[src/rtl/mandelbrot_host_ctrl.sv]
// ---------------------------------------------------------------------------
// mandelbrot_host_ctrl
//   Initiator for the mandelbrot engine control pins. It takes one pixel job
//   from a valid/ready command port and shifts the configuration word
//   {scaling, ci, cr} into the engine MSB first. It then raises run and waits
//   for a rising edge on finished. The 7-bit iteration count is read back as
//   two nibbles through ctr_select. The count, or a timeout indication, is
//   returned on a valid/ready result port.
//
// Ports
//   clk, rst_n          clock, asynchronous active-low reset
//   cmd_valid/ready     job handshake (ready only while idle)
//   cmd_scaling/cr/ci   job parameters, captured on acceptance
//   res_valid/ready     result handshake (valid held until ready)
//   res_ctr/res_timeout iteration count / finished-never-arrived flag
//   shift_en/shift_data engine configuration serial port
//   run                 engine run request
//   ctr_select/ctr_in   nibble select toward the engine / nibble returned
//   finished            engine done flag
// All outputs come straight from flops.
// ---------------------------------------------------------------------------
module mandelbrot_host_ctrl #(
   parameter int CFG_BITS = 24,
   parameter int CTRWIDTH = 7,
   parameter int TIMEOUT  = 4095,
   parameter int SETTLE   = 1
) (
   input  logic                clk,
   input  logic                rst_n,
   input  logic                cmd_valid,
   output logic                cmd_ready,
   input  logic [1:0]          cmd_scaling,
   input  logic [10:0]         cmd_cr,
   input  logic [10:0]         cmd_ci,
   output logic                res_valid,
   input  logic                res_ready,
   output logic [CTRWIDTH-1:0] res_ctr,
   output logic                res_timeout,
   output logic                shift_en,
   output logic                shift_data,
   output logic                run,
   output logic [1:0]          ctr_select,
   input  logic [3:0]          ctr_in,
   input  logic                finished
);

   localparam int TW = $clog2(TIMEOUT + 1);
   localparam int BW = $clog2(CFG_BITS);
   localparam int SW = (SETTLE > 0) ? $clog2(SETTLE + 1) : 1;

   typedef enum logic [2:0] {
      S_IDLE,
      S_SHIFT,
      S_START,
      S_WAIT,
      S_READ_LO,
      S_READ_HI,
      S_RESULT
   } state_t;

   state_t                state_q, state_d;
   logic [CFG_BITS-1:0]   word_q, word_d;
   logic [BW-1:0]         bit_q, bit_d;
   logic [TW-1:0]         tcnt_q, tcnt_d;
   logic [SW-1:0]         scnt_q, scnt_d;
   logic                  fin_q, fin_d;

   logic                  cmd_ready_q, cmd_ready_d;
   logic                  res_valid_q, res_valid_d;
   logic [CTRWIDTH-1:0]   res_ctr_q, res_ctr_d;
   logic                  res_timeout_q, res_timeout_d;
   logic                  shift_en_q, shift_en_d;
   logic                  shift_data_q, shift_data_d;
   logic                  run_q, run_d;
   logic [1:0]            ctr_select_q, ctr_select_d;

   logic [CFG_BITS-1:0]   cmd_word;
   logic                  unused_ctr_bits;

   assign cmd_word = {cmd_scaling, cmd_ci, cmd_cr};

   // The top nibble bits above the counter width carry nothing useful.
   assign unused_ctr_bits = ^ctr_in[3:CTRWIDTH-4];

   always_comb begin
      state_d       = state_q;
      word_d        = word_q;
      bit_d         = bit_q;
      tcnt_d        = tcnt_q;
      scnt_d        = scnt_q;
      fin_d         = fin_q;
      res_valid_d   = res_valid_q;
      res_ctr_d     = res_ctr_q;
      res_timeout_d = res_timeout_q;
      shift_en_d    = shift_en_q;
      shift_data_d  = shift_data_q;
      run_d         = run_q;
      ctr_select_d  = ctr_select_q;

      case (state_q)
         S_IDLE: begin
            if (cmd_valid && cmd_ready_q) begin
               // The MSB goes out immediately. The remainder is held
               // pre-shifted so that each step only reads the top bit.
               shift_en_d   = 1'b1;
               shift_data_d = cmd_word[CFG_BITS-1];
               word_d       = {cmd_word[CFG_BITS-2:0], 1'b0};
               bit_d        = '0;
               state_d      = S_SHIFT;
            end
         end
         S_SHIFT: begin
            if (bit_q == BW'(CFG_BITS - 1)) begin
               shift_en_d   = 1'b0;
               shift_data_d = 1'b0;
               run_d        = 1'b1;
               state_d      = S_START;
            end else begin
               shift_data_d = word_q[CFG_BITS-1];
               word_d       = {word_q[CFG_BITS-2:0], 1'b0};
               bit_d        = bit_q + 1'b1;
            end
         end
         S_START: begin
            // Record the finished level now so a level left from the
            // previous job is not mistaken for completion.
            fin_d   = finished;
            tcnt_d  = '0;
            state_d = S_WAIT;
         end
         S_WAIT: begin
            fin_d = finished;
            if (!fin_q && finished) begin
               run_d        = 1'b0;
               ctr_select_d = 2'd0;
               scnt_d       = '0;
               state_d      = S_READ_LO;
            end else if (tcnt_q == TW'(TIMEOUT)) begin
               run_d         = 1'b0;
               res_ctr_d     = '0;
               res_timeout_d = 1'b1;
               res_valid_d   = 1'b1;
               state_d       = S_RESULT;
            end else begin
               tcnt_d = tcnt_q + 1'b1;
            end
         end
         S_READ_LO: begin
            if (scnt_q == SW'(SETTLE)) begin
               res_ctr_d[3:0] = ctr_in;
               ctr_select_d   = 2'd1;
               scnt_d         = '0;
               state_d        = S_READ_HI;
            end else begin
               scnt_d = scnt_q + 1'b1;
            end
         end
         S_READ_HI: begin
            if (scnt_q == SW'(SETTLE)) begin
               res_ctr_d[CTRWIDTH-1:4] = ctr_in[CTRWIDTH-5:0];
               ctr_select_d            = 2'd0;
               res_timeout_d           = 1'b0;
               res_valid_d             = 1'b1;
               state_d                 = S_RESULT;
            end else begin
               scnt_d = scnt_q + 1'b1;
            end
         end
         S_RESULT: begin
            if (res_ready) begin
               res_valid_d = 1'b0;
               state_d     = S_IDLE;
            end
         end
         default: state_d = S_IDLE;
      endcase

      // Ready is registered. It therefore reflects the state being entered.
      cmd_ready_d = (state_d == S_IDLE);
   end

   always_ff @(posedge clk or negedge rst_n) begin
      if (!rst_n) begin
         state_q       <= S_IDLE;
         word_q        <= '0;
         bit_q         <= '0;
         tcnt_q        <= '0;
         scnt_q        <= '0;
         fin_q         <= 1'b0;
         cmd_ready_q   <= 1'b0;
         res_valid_q   <= 1'b0;
         res_ctr_q     <= '0;
         res_timeout_q <= 1'b0;
         shift_en_q    <= 1'b0;
         shift_data_q  <= 1'b0;
         run_q         <= 1'b0;
         ctr_select_q  <= 2'd0;
      end else begin
         state_q       <= state_d;
         word_q        <= word_d;
         bit_q         <= bit_d;
         tcnt_q        <= tcnt_d;
         scnt_q        <= scnt_d;
         fin_q         <= fin_d;
         cmd_ready_q   <= cmd_ready_d;
         res_valid_q   <= res_valid_d;
         res_ctr_q     <= res_ctr_d;
         res_timeout_q <= res_timeout_d;
         shift_en_q    <= shift_en_d;
         shift_data_q  <= shift_data_d;
         run_q         <= run_d;
         ctr_select_q  <= ctr_select_d;
      end
   end

   assign cmd_ready   = cmd_ready_q;
   assign res_valid   = res_valid_q;
   assign res_ctr     = res_ctr_q;
   assign res_timeout = res_timeout_q;
   assign shift_en    = shift_en_q;
   assign shift_data  = shift_data_q;
   assign run         = run_q;
   assign ctr_select  = ctr_select_q;

endmodule

[config.mk]
export PLATFORM = ihp-sg13g2
export DESIGN_NAME = mandelbrot_host_ctrl
export DESIGN_NICKNAME = d
export VERILOG_FILES = /design/src/rtl/mandelbrot_host_ctrl.sv
export SDC_FILE = /design/constraint.sdc
export NUM_CORES = 1
export LEC_CHECK = 0
export BUFFER_PORTS_ARGS = -buffer_cell sg13g2_buf_2
export CAP_MARGIN = 25
export CORE_MARGIN = 17
export CORE_UTILIZATION = 55
export DETAILED_ROUTE_END_ITERATION = 8
export HOLD_SLACK_MARGIN = 0.06
export PLACE_DENSITY = 0.82
export RECOVER_POWER = 25
export SYNTH_ARGS = -nofsm -noshare
export SYNTH_HDL_FRONTEND = slang
export SYNTH_SLANG_ARGS = --single-unit
[constraint.sdc]
create_clock -name clk -period 1.5 [get_ports clk]
set_input_delay 0.15 -clock clk [delete_from_list [all_inputs] [get_ports clk]]
set_output_delay 0.15 -clock clk [all_outputs]
set_load 0.01 [all_outputs]
==> flow_summary.toml, run 1 <==
[power]
leakage_nw = 224
clkPwrFrac = 0.202
intPower_mw = 4.70
seqPwrFrac = 0.514
p_per_area_nw_per_um2 = 957
p_sw_mw = 1.50
pwr-share-comb = 0.283
switching_share = 0.242
ir_drop_v = 0.00821

[setup_path]
path_buf_inv = 2
crit_family = "simple AND/OR/NAND/NOR gates"
start_kind = "flop"
worstSetupPathType = "flop to flop"
path_max_fanout = 8
cp.required_ps = 1700
endpoint_kind = "flop"
worstPathCellList = "nand2b_1 -> nor2_1 -> buf_1 -> buf_2 -> and2_2 -> or4_1 -> nor3_2"
max_stage_delay_ps = 250
crit_path_top_delay_cell = "dfrbpq_1"
critical_path_arrival_ps = 1570

[sta]
final_max_slew_viol_count = 0
finalSetupViolCount = 0
max_freq_mhz = 730
drv_fanout = 1
min_period_ps = 1370
rsz0062_at_grt = "no"
fin_setup_tns_ps = 0
final-hold-violation-count = 0
max_slew_margin = 0.847
worstMarginPinSlew_ps = 384
fin_crit_sh = 0.913
fin_ws_ps = 131
skew_ps = 3.23

[cts]
clk_path_buf_depth = 2
cts_buffers = 17
clock_sinks = 59
worstSkewPairLatency_ps = 330
htreeDepth = 4
cts-root-buf = "buf_4"
path_clk_slew_ps = 30
cts_tree = "done"

[floorplanning]
core_um2 = 9300
fp.dieW_um = 133
fp-row-count = 25
initial_utilization = 0.580
die-area_um2 = 17700
ios = 48
tapCellCount = 0
die_h_um = 133

[place]
port_buffers = 46
placed_area_um2 = 5800
finalWeightedCongestion = 0.485
dp_slack_ps = 116
place_inst = 345
place_hpwl_um = 7060

[job]
maxCapViolations = 0

[yosys]
syn_inst = 286
ys_warn_count = 1
synth_comb_area_leader = "simple AND/OR/NAND/NOR gates"
synth_flop_cell = "dfrbpq_1"
ys_types = 34
yosysSeqAreaShare = 0.536
synth_compound_area_frac = 0.110
synth_seq_cells = 59
synth-xor-area-share = 0.00269
syn-cell-area_um2 = 5400
syn_nets = 319
synth_mux_area_frac = 0.124
avgSynthCellArea_um2 = 18.9
yosys.area_share.simple = 0.176

[cells_and_area]
antenna_cells = 0
layout-drive-gt1-share = 0.201
instances_no_fill = 384
nNetsFinal = 414
nFillCells = 419
design_area_um2 = 6480
syn_to_final_growth_pct = 20.1

[drt]
wl_um = 9530
avgViaCountPerCell = 6.22
ant_nets = 0
drt_iter0_drc = 186
vias = 2389
first_pass_iters = 4
remaining_drc_errors = 0
routedWlPerCell_um = 24.8

[grt]
grt_max_degree = 17
overflow = 0
grt_first_pass_wirelength_um = 15800
antenna_found_initial = 0
grt_pass1_vias = 2531
grtUsageTotal = 0.0799

[run_status]
violations = "fanout limit"
run_status = "complete, but fails checks"

[hold_path]
holdCritPathClass = "input port to flop"
routing by layer:
metal / part of all wire / routed length [µm] / global-route usage
Metal2: 0.52 / 4960 / 0.202
Metal3: 0.45 / 4250 / 0.125
Metal4: 0.033 / 319 / 0.00213
Metal5: 0 / 0 / 0
final cells by class:
cell class,count,area [µm²],area share
repair buffers,92,896,0.138
clock inverters,5,27.2,0.00420
flip-flops and latches,59,2890,0.446
tie cells,1,7.26,0.00112
inverters,8,43.5,0.00672
clock buffers,17,392,0.0605
multi-input cells,202,2230,0.343
worst min-delay path: cells and delay by family:
family   cells  cell delay (ps)
buf+inv      1               50
mux          2              180
metrics by stage:
stage,util,hold slack (ps),power [mW]
5_1_grt,0.697,90.6,6.54
2_1_floorplan,-,247,4.63
3_5_place_dp,0.624,276,4.93
6_report,0.697,109,6.21
4_1_cts,0.696,99.8,6.23
3_3_place_gp,0.624,269,4.85
cell families after synthesis:
logic type	after synthesis
AOI/OAI and AO/OA	58
DFF	59
buffers and inverters	24
muxes	37
and+or+nand+nor	106
xor gates and xnor gates	1
other	1
synthesized netlist by cell type (4+ instances only):
master | n | area, µm²
nor3_1 | 5 | 45.4
dfrbpq_1 | 59 | 2890
buf_8 | 4 | 94.3
nand2_1 | 36 | 261
nor2_1 | 19 | 138
a21o_1 | 6 | 76.2
a22oi_1 | 9 | 97.6
mux2_1 | 37 | 671
nand4_1 | 5 | 54.4
o21ai_1 | 25 | 227
and2_1 | 10 | 90.7
nand2b_1 | 8 | 72.6
a21oi_1 | 13 | 118
inv_1 | 8 | 43.5
buf_1 | 5 | 36.3
buf_2 | 6 | 54.4
final timing paths:
kind / from / to / slack, ps / cells after the start
worst max-delay path: state_q[1] / cmd_ready / 130 / 7
worst min register to register: res_ctr[2] / res_ctr[2] / 280 / 2
min in group asynchronous: rst_n / word_q[4] / 480 / 2
worst min-delay path: cmd_cr[3] / word_q[4] / 110 / 3
max in group asynchronous: rst_n / ctr_select[0] / 590 / 4
worst max register to register: state_q[1] / cmd_ready / 130 / 7
repair_timing:
item                       in CTS  in global routing
hold buffers                   15                  0
hold endpoints to repair       16                  0
setup buffers                   0                  2
setup endpoints to repair       0                 18
gates resized for setup         0                  2
cells in the final DEF (no fill, tap or decap), types with 5 or more instances in the layout:
cell type / instances
mux2_1: 37
inv_1: 13
a21oi_1: 13
nand4_1: 5
dlygate4sd3_1: 15
dfrbpq_1: 59
buf_8: 16
nor3_1: 5
nand2_1: 36
and2_1: 9
buf_2: 51
nand2b_1: 8
a21o_1: 6
nor2_1: 19
a22oi_1: 9
o21ai_1: 25
buf_1: 26
sequential cells by signal (all words and copies together) (netlist names):
| name | cells |
|---|---|
| word_q | 23 |
| tcnt_q | 12 |
| res_ctr | 7 |
| bit_q | 5 |
| state_q | 3 |
| cmd_ready | 1 |
| ctr_select | 1 |
| fin_q | 1 |
| res_timeout | 1 |
| res_valid | 1 |
| run | 1 |
| scnt_q | 1 |
| shift_data | 1 |
| shift_en | 1 |
power by group through the flow:
stage	logic (mW)	registers, mW	clock network [mW]
after floorplan	1.48	3.15	0
after global placement	1.66	3.19	0
after detailed placement	1.72	3.21	0
after CTS	1.76	3.19	1.28
after global routing	1.94	3.24	1.36
final	1.76	3.19	1.26
Power figures use the tool's default switching activity.
==> inputs of run 2 (changes only) <==
- CORE_ASPECT_RATIO: unset -> 0.75
- SKIP_CTS_REPAIR_TIMING: unset -> 1
==> flow_summary.toml, run 2 (synthesized netlist as in run 1, its figures left out) <==
[drt]
wl_um = 9430
ant_nets = 0
remaining_drc_errors = 0
vias = 2393
avgViaCountPerCell = 6.25
routedWlPerCell_um = 24.6
drt_iter0_drc = 162
first_pass_iters = 4

[sta]
fin_crit_sh = 0.909
final-hold-violation-count = 0
fin_setup_tns_ps = 0
fin_ws_ps = 136
worstMarginPinSlew_ps = 320
max_slew_margin = 0.872
skew_ps = 6.07
min_period_ps = 1360
rsz0062_at_grt = "no"
final_max_slew_viol_count = 0
finalSetupViolCount = 0
drv_fanout = 1
max_freq_mhz = 733

[cells_and_area]
largest_register_ff_count = 23
nFillCells = 430
syn_to_final_growth_pct = 19.5
antenna_cells = 0
layout_common_cells = "dfrbpq_1, buf_2, buf_1"
layout-drive-gt1-share = 0.164
instances_no_fill = 383
nNetsFinal = 413
final_common_cell = "dfrbpq_1"
post-route-util = 0.682
regMostFlops = "word_q"

[setup_path]
reg2regPathDepth = 6
critical_path_arrival_ps = 1570
path_max_fanout = 8
ff2ff_setup_slack_ps = 140
endpoint_kind = "flop"
rr_startpoint = "tcnt_q[0]"
rr_endpoint = "tcnt_q[9]"
start_kind = "flop"
cp.required_ps = 1710
worstSetupPathType = "flop to flop"

[power]
leakage_nw = 234
totalPowerFinal_mw = 6.21
p_per_area_nw_per_um2 = 962
ir_drop_v = 0.00934

[run_status]
run_status = "complete, but fails checks"
violations = "fanout limit"

[floorplanning]
initial_utilization = 0.570
fp-row-count = 22
tapCellCount = 0
die_h_um = 120
fp.dieW_um = 148
core_um2 = 9460
ios = 48
die-area_um2 = 17800

[place]
place_inst = 346
port_buffers = 46
finalWeightedCongestion = 0.473
dp_slack_ps = 172
place_hpwl_um = 6950

[cts]
clk_path_buf_depth = 2
worstSkewPairLatency_ps = 330
htreeDepth = 4
cts_tree = "done"
path_clk_slew_ps = 30
cts_buffers = 17
cts-root-buf = "buf_4"
clock_sinks = 59

[job]
maxCapViolations = 0

[grt]
grt_max_degree = 17
antenna_found_initial = 0
grtUsageTotal = 0.0754
grt_pass1_vias = 2518
grt_first_pass_wirelength_um = 15100
overflow = 0

[hold_path]
hp-start = "res_ready"
min_path_cells = 4
holdCritPathClass = "input port to flop"
min_to = "res_valid"
[run 2: cell type report]
| type | instances | area, µm² | area share |
|---|---|---|---|
| multi-input cells | 202 | 2220 | 0.345 |
| inverters | 8 | 43.5 | 0.00675 |
| clock inverters | 5 | 27.2 | 0.00422 |
| clock buffers | 17 | 392 | 0.0608 |
| repair buffers | 91 | 865 | 0.134 |
| flip-flops and latches | 59 | 2890 | 0.448 |
| tie cells | 1 | 7.26 | 0.00113 |
[run 2: stage by stage]
stage	area, µm²	hold slack (ps)
2_1_floorplan	5400	247
3_3_place_gp	5800	270
3_5_place_dp	5800	276
4_1_cts	6220	-18.2
5_1_grt	6450	80.7
6_report	6450	102
[run 2: worst max path at each step]
stage	endpoint	from	cells after the start
global route	tcnt_q[9]	tcnt_q[0]	6
detailed placement	tcnt_q[9]	tcnt_q[0]	6
global placement	tcnt_q[9]	tcnt_q[0]	6
CTS	tcnt_q[9]	tcnt_q[0]	6
floorplan	word_q[15]	bit_q[0]	6
finish	tcnt_q[9]	tcnt_q[0]	6
[run 2: metal layers]
metal | global-route usage | wire, µm | vias up
Metal2 | 0.182 | 4830 | 1104
Metal4 | 0 | 194 | 7
Metal3 | 0.127 | 4380 | 44
Metal5 | 0 | 21 | -
Metal1 | - | - | 1238
[run 2: where the power goes]
group          internal (mW)  switching [mW]
Combinational          0.924           0.822
Sequential              2.95           0.246
Clock                  0.812           0.454
Total                   4.68            1.52
[run 2: worst max-delay path, stage by stage, from the launching register on]
cell and delay, ps:
dfrbpq_1 230, and4_1 250, nand4_1 250, a21oi_2 240, buf_1 150, nor2_1 50, a21oi_1 70
==> inputs of run 3 (changes only) <==
- clock period: 1.5 -> 1.6 ns (I/O delays scaled with it)
==> flow_summary.toml, run 3 (synthesized netlist as in run 1, its figures left out) <==
[drt]
remaining_drc_errors = 0
wl_um = 9550
vias = 2321
drt_iter0_drc = 149
first_pass_iters = 4
routedWlPerCell_um = 25.0
ant_nets = 0
avgViaCountPerCell = 6.08

[cts]
worstSkewPairLatency_ps = 330
cts-root-buf = "buf_4"
clock_sinks = 59
htreeDepth = 4
path_clk_slew_ps = 30
cts_tree = "done"
clk_path_buf_depth = 2
cts_buffers = 17

[cells_and_area]
nNetsFinal = 412
syn_to_final_growth_pct = 19.7
layout-drive-gt1-share = 0.181
design_area_um2 = 6460
antenna_cells = 0
largest_register_ff_count = 23
layout_common_cells = "dfrbpq_1, buf_2, mux2_1"
instances_no_fill = 382
final_common_cell = "dfrbpq_1"
regMostFlops = "word_q"

[setup_path]
path_max_fanout = 8
cp.required_ps = 1810
worstPathCellList = "nand2b_1 -> nor2_1 -> buf_1 -> buf_1 -> mux2_1 -> mux2_1"
critical_path_arrival_ps = 1550
endpoint_kind = "flop"
crit_path_top_delay_cell = "dfrbpq_1"
worstSetupPathType = "flop to flop"
max_stage_delay_ps = 250
start_kind = "flop"

[floorplanning]
die-area_um2 = 17800
core_um2 = 9460
ios = 48
initial_utilization = 0.570
die_h_um = 120
fp.dieW_um = 148
tapCellCount = 0
fp-row-count = 22

[power]
p_per_area_nw_per_um2 = 905
leakage_nw = 236
ir_drop_v = 0.0173

[grt]
grt_first_pass_wirelength_um = 15000
grt_use_metal2 = 0.183
grtUsageTotal = 0.0759
grt_max_degree = 17
busiest_layer = "Metal2"
overflow = 0
antenna_found_initial = 0
grt_use_metal4 = 0.00264
grt_pass1_vias = 2442
use_metal3 = 0.125

[place]
place_inst = 345
finalWeightedCongestion = 0.473
placed_area_um2 = 5810
port_buffers = 46
dp_slack_ps = 278
place_hpwl_um = 7190

[sta]
min_period_ps = 1340
skew_ps = 2.89
fin_ws_ps = 263
max_freq_mhz = 748
fin_setup_tns_ps = 0
worstMarginPinSlew_ps = 372
fin_crit_sh = 0.835
final_max_slew_viol_count = 0
max_slew_margin = 0.852
drv_fanout = 1
finalSetupViolCount = 0
final-hold-violation-count = 0
rsz0062_at_grt = "no"

[run_status]
run_status = "complete, but fails checks"
violations = "fanout limit"

[job]
maxCapViolations = 0

[hold_path]
holdCritPathClass = "input port to flop"
[run 3: metal layers]
layer,vias up,wire length (µm)
Metal1,1234,-
Metal2,1030,5010
Metal3,57,4250
Metal4,0,285
Metal5,-,0
[run 3: cell type report]
type / count / area (µm²)
fillers: 429 / 3000
tie cells: 1 / 7.26
flip-flops and latches: 59 / 2890
multi-input cells: 202 / 2220
clock buffers: 17 / 392
repair buffers: 90 / 875
clock inverters: 5 / 27.2
inverters: 8 / 43.5
[run 3: path summary, 6_finish.rpt]
| check | start | endpoint | slack (ps) | cells past startpoint |
|---|---|---|---|---|
| min reg2reg | word_q[21] | word_q[21] | 280 | 2 |
| max | state_q[0] | word_q[3] | 260 | 6 |
| max in group asynchronous | rst_n | word_q[23] | 580 | 4 |
| min in group asynchronous | rst_n | word_q[11] | 480 | 2 |
| min | res_ready | res_valid | 110 | 4 |
| max reg2reg | state_q[0] | word_q[3] | 260 | 6 |
[run 3: per-stage QoR]
step | total power [mW] | hold WS [ps] | utilization
6_report | 5.85 | 114 | 0.683
5_1_grt | 6.14 | 87.8 | 0.683
4_1_cts | 5.84 | 2.01 | 0.658
3_5_place_dp | 4.65 | 277 | 0.614
3_3_place_gp | 4.56 | 272 | 0.614
2_1_floorplan | 4.34 | 257 | -
[run 3: critical path, delay by kind of cell (launching register included)]
family | cells | cell delay, ps
buf+inv | 2 | 410
flops | 1 | 250
mux | 2 | 340
simple gates | 2 | 230
[run 3: power by group]
group / internal [mW] / switching (mW)
Clock: 0.761 / 0.418
Combinational: 0.891 / 0.780
Sequential: 2.76 / 0.232
Total: 4.42 / 1.43
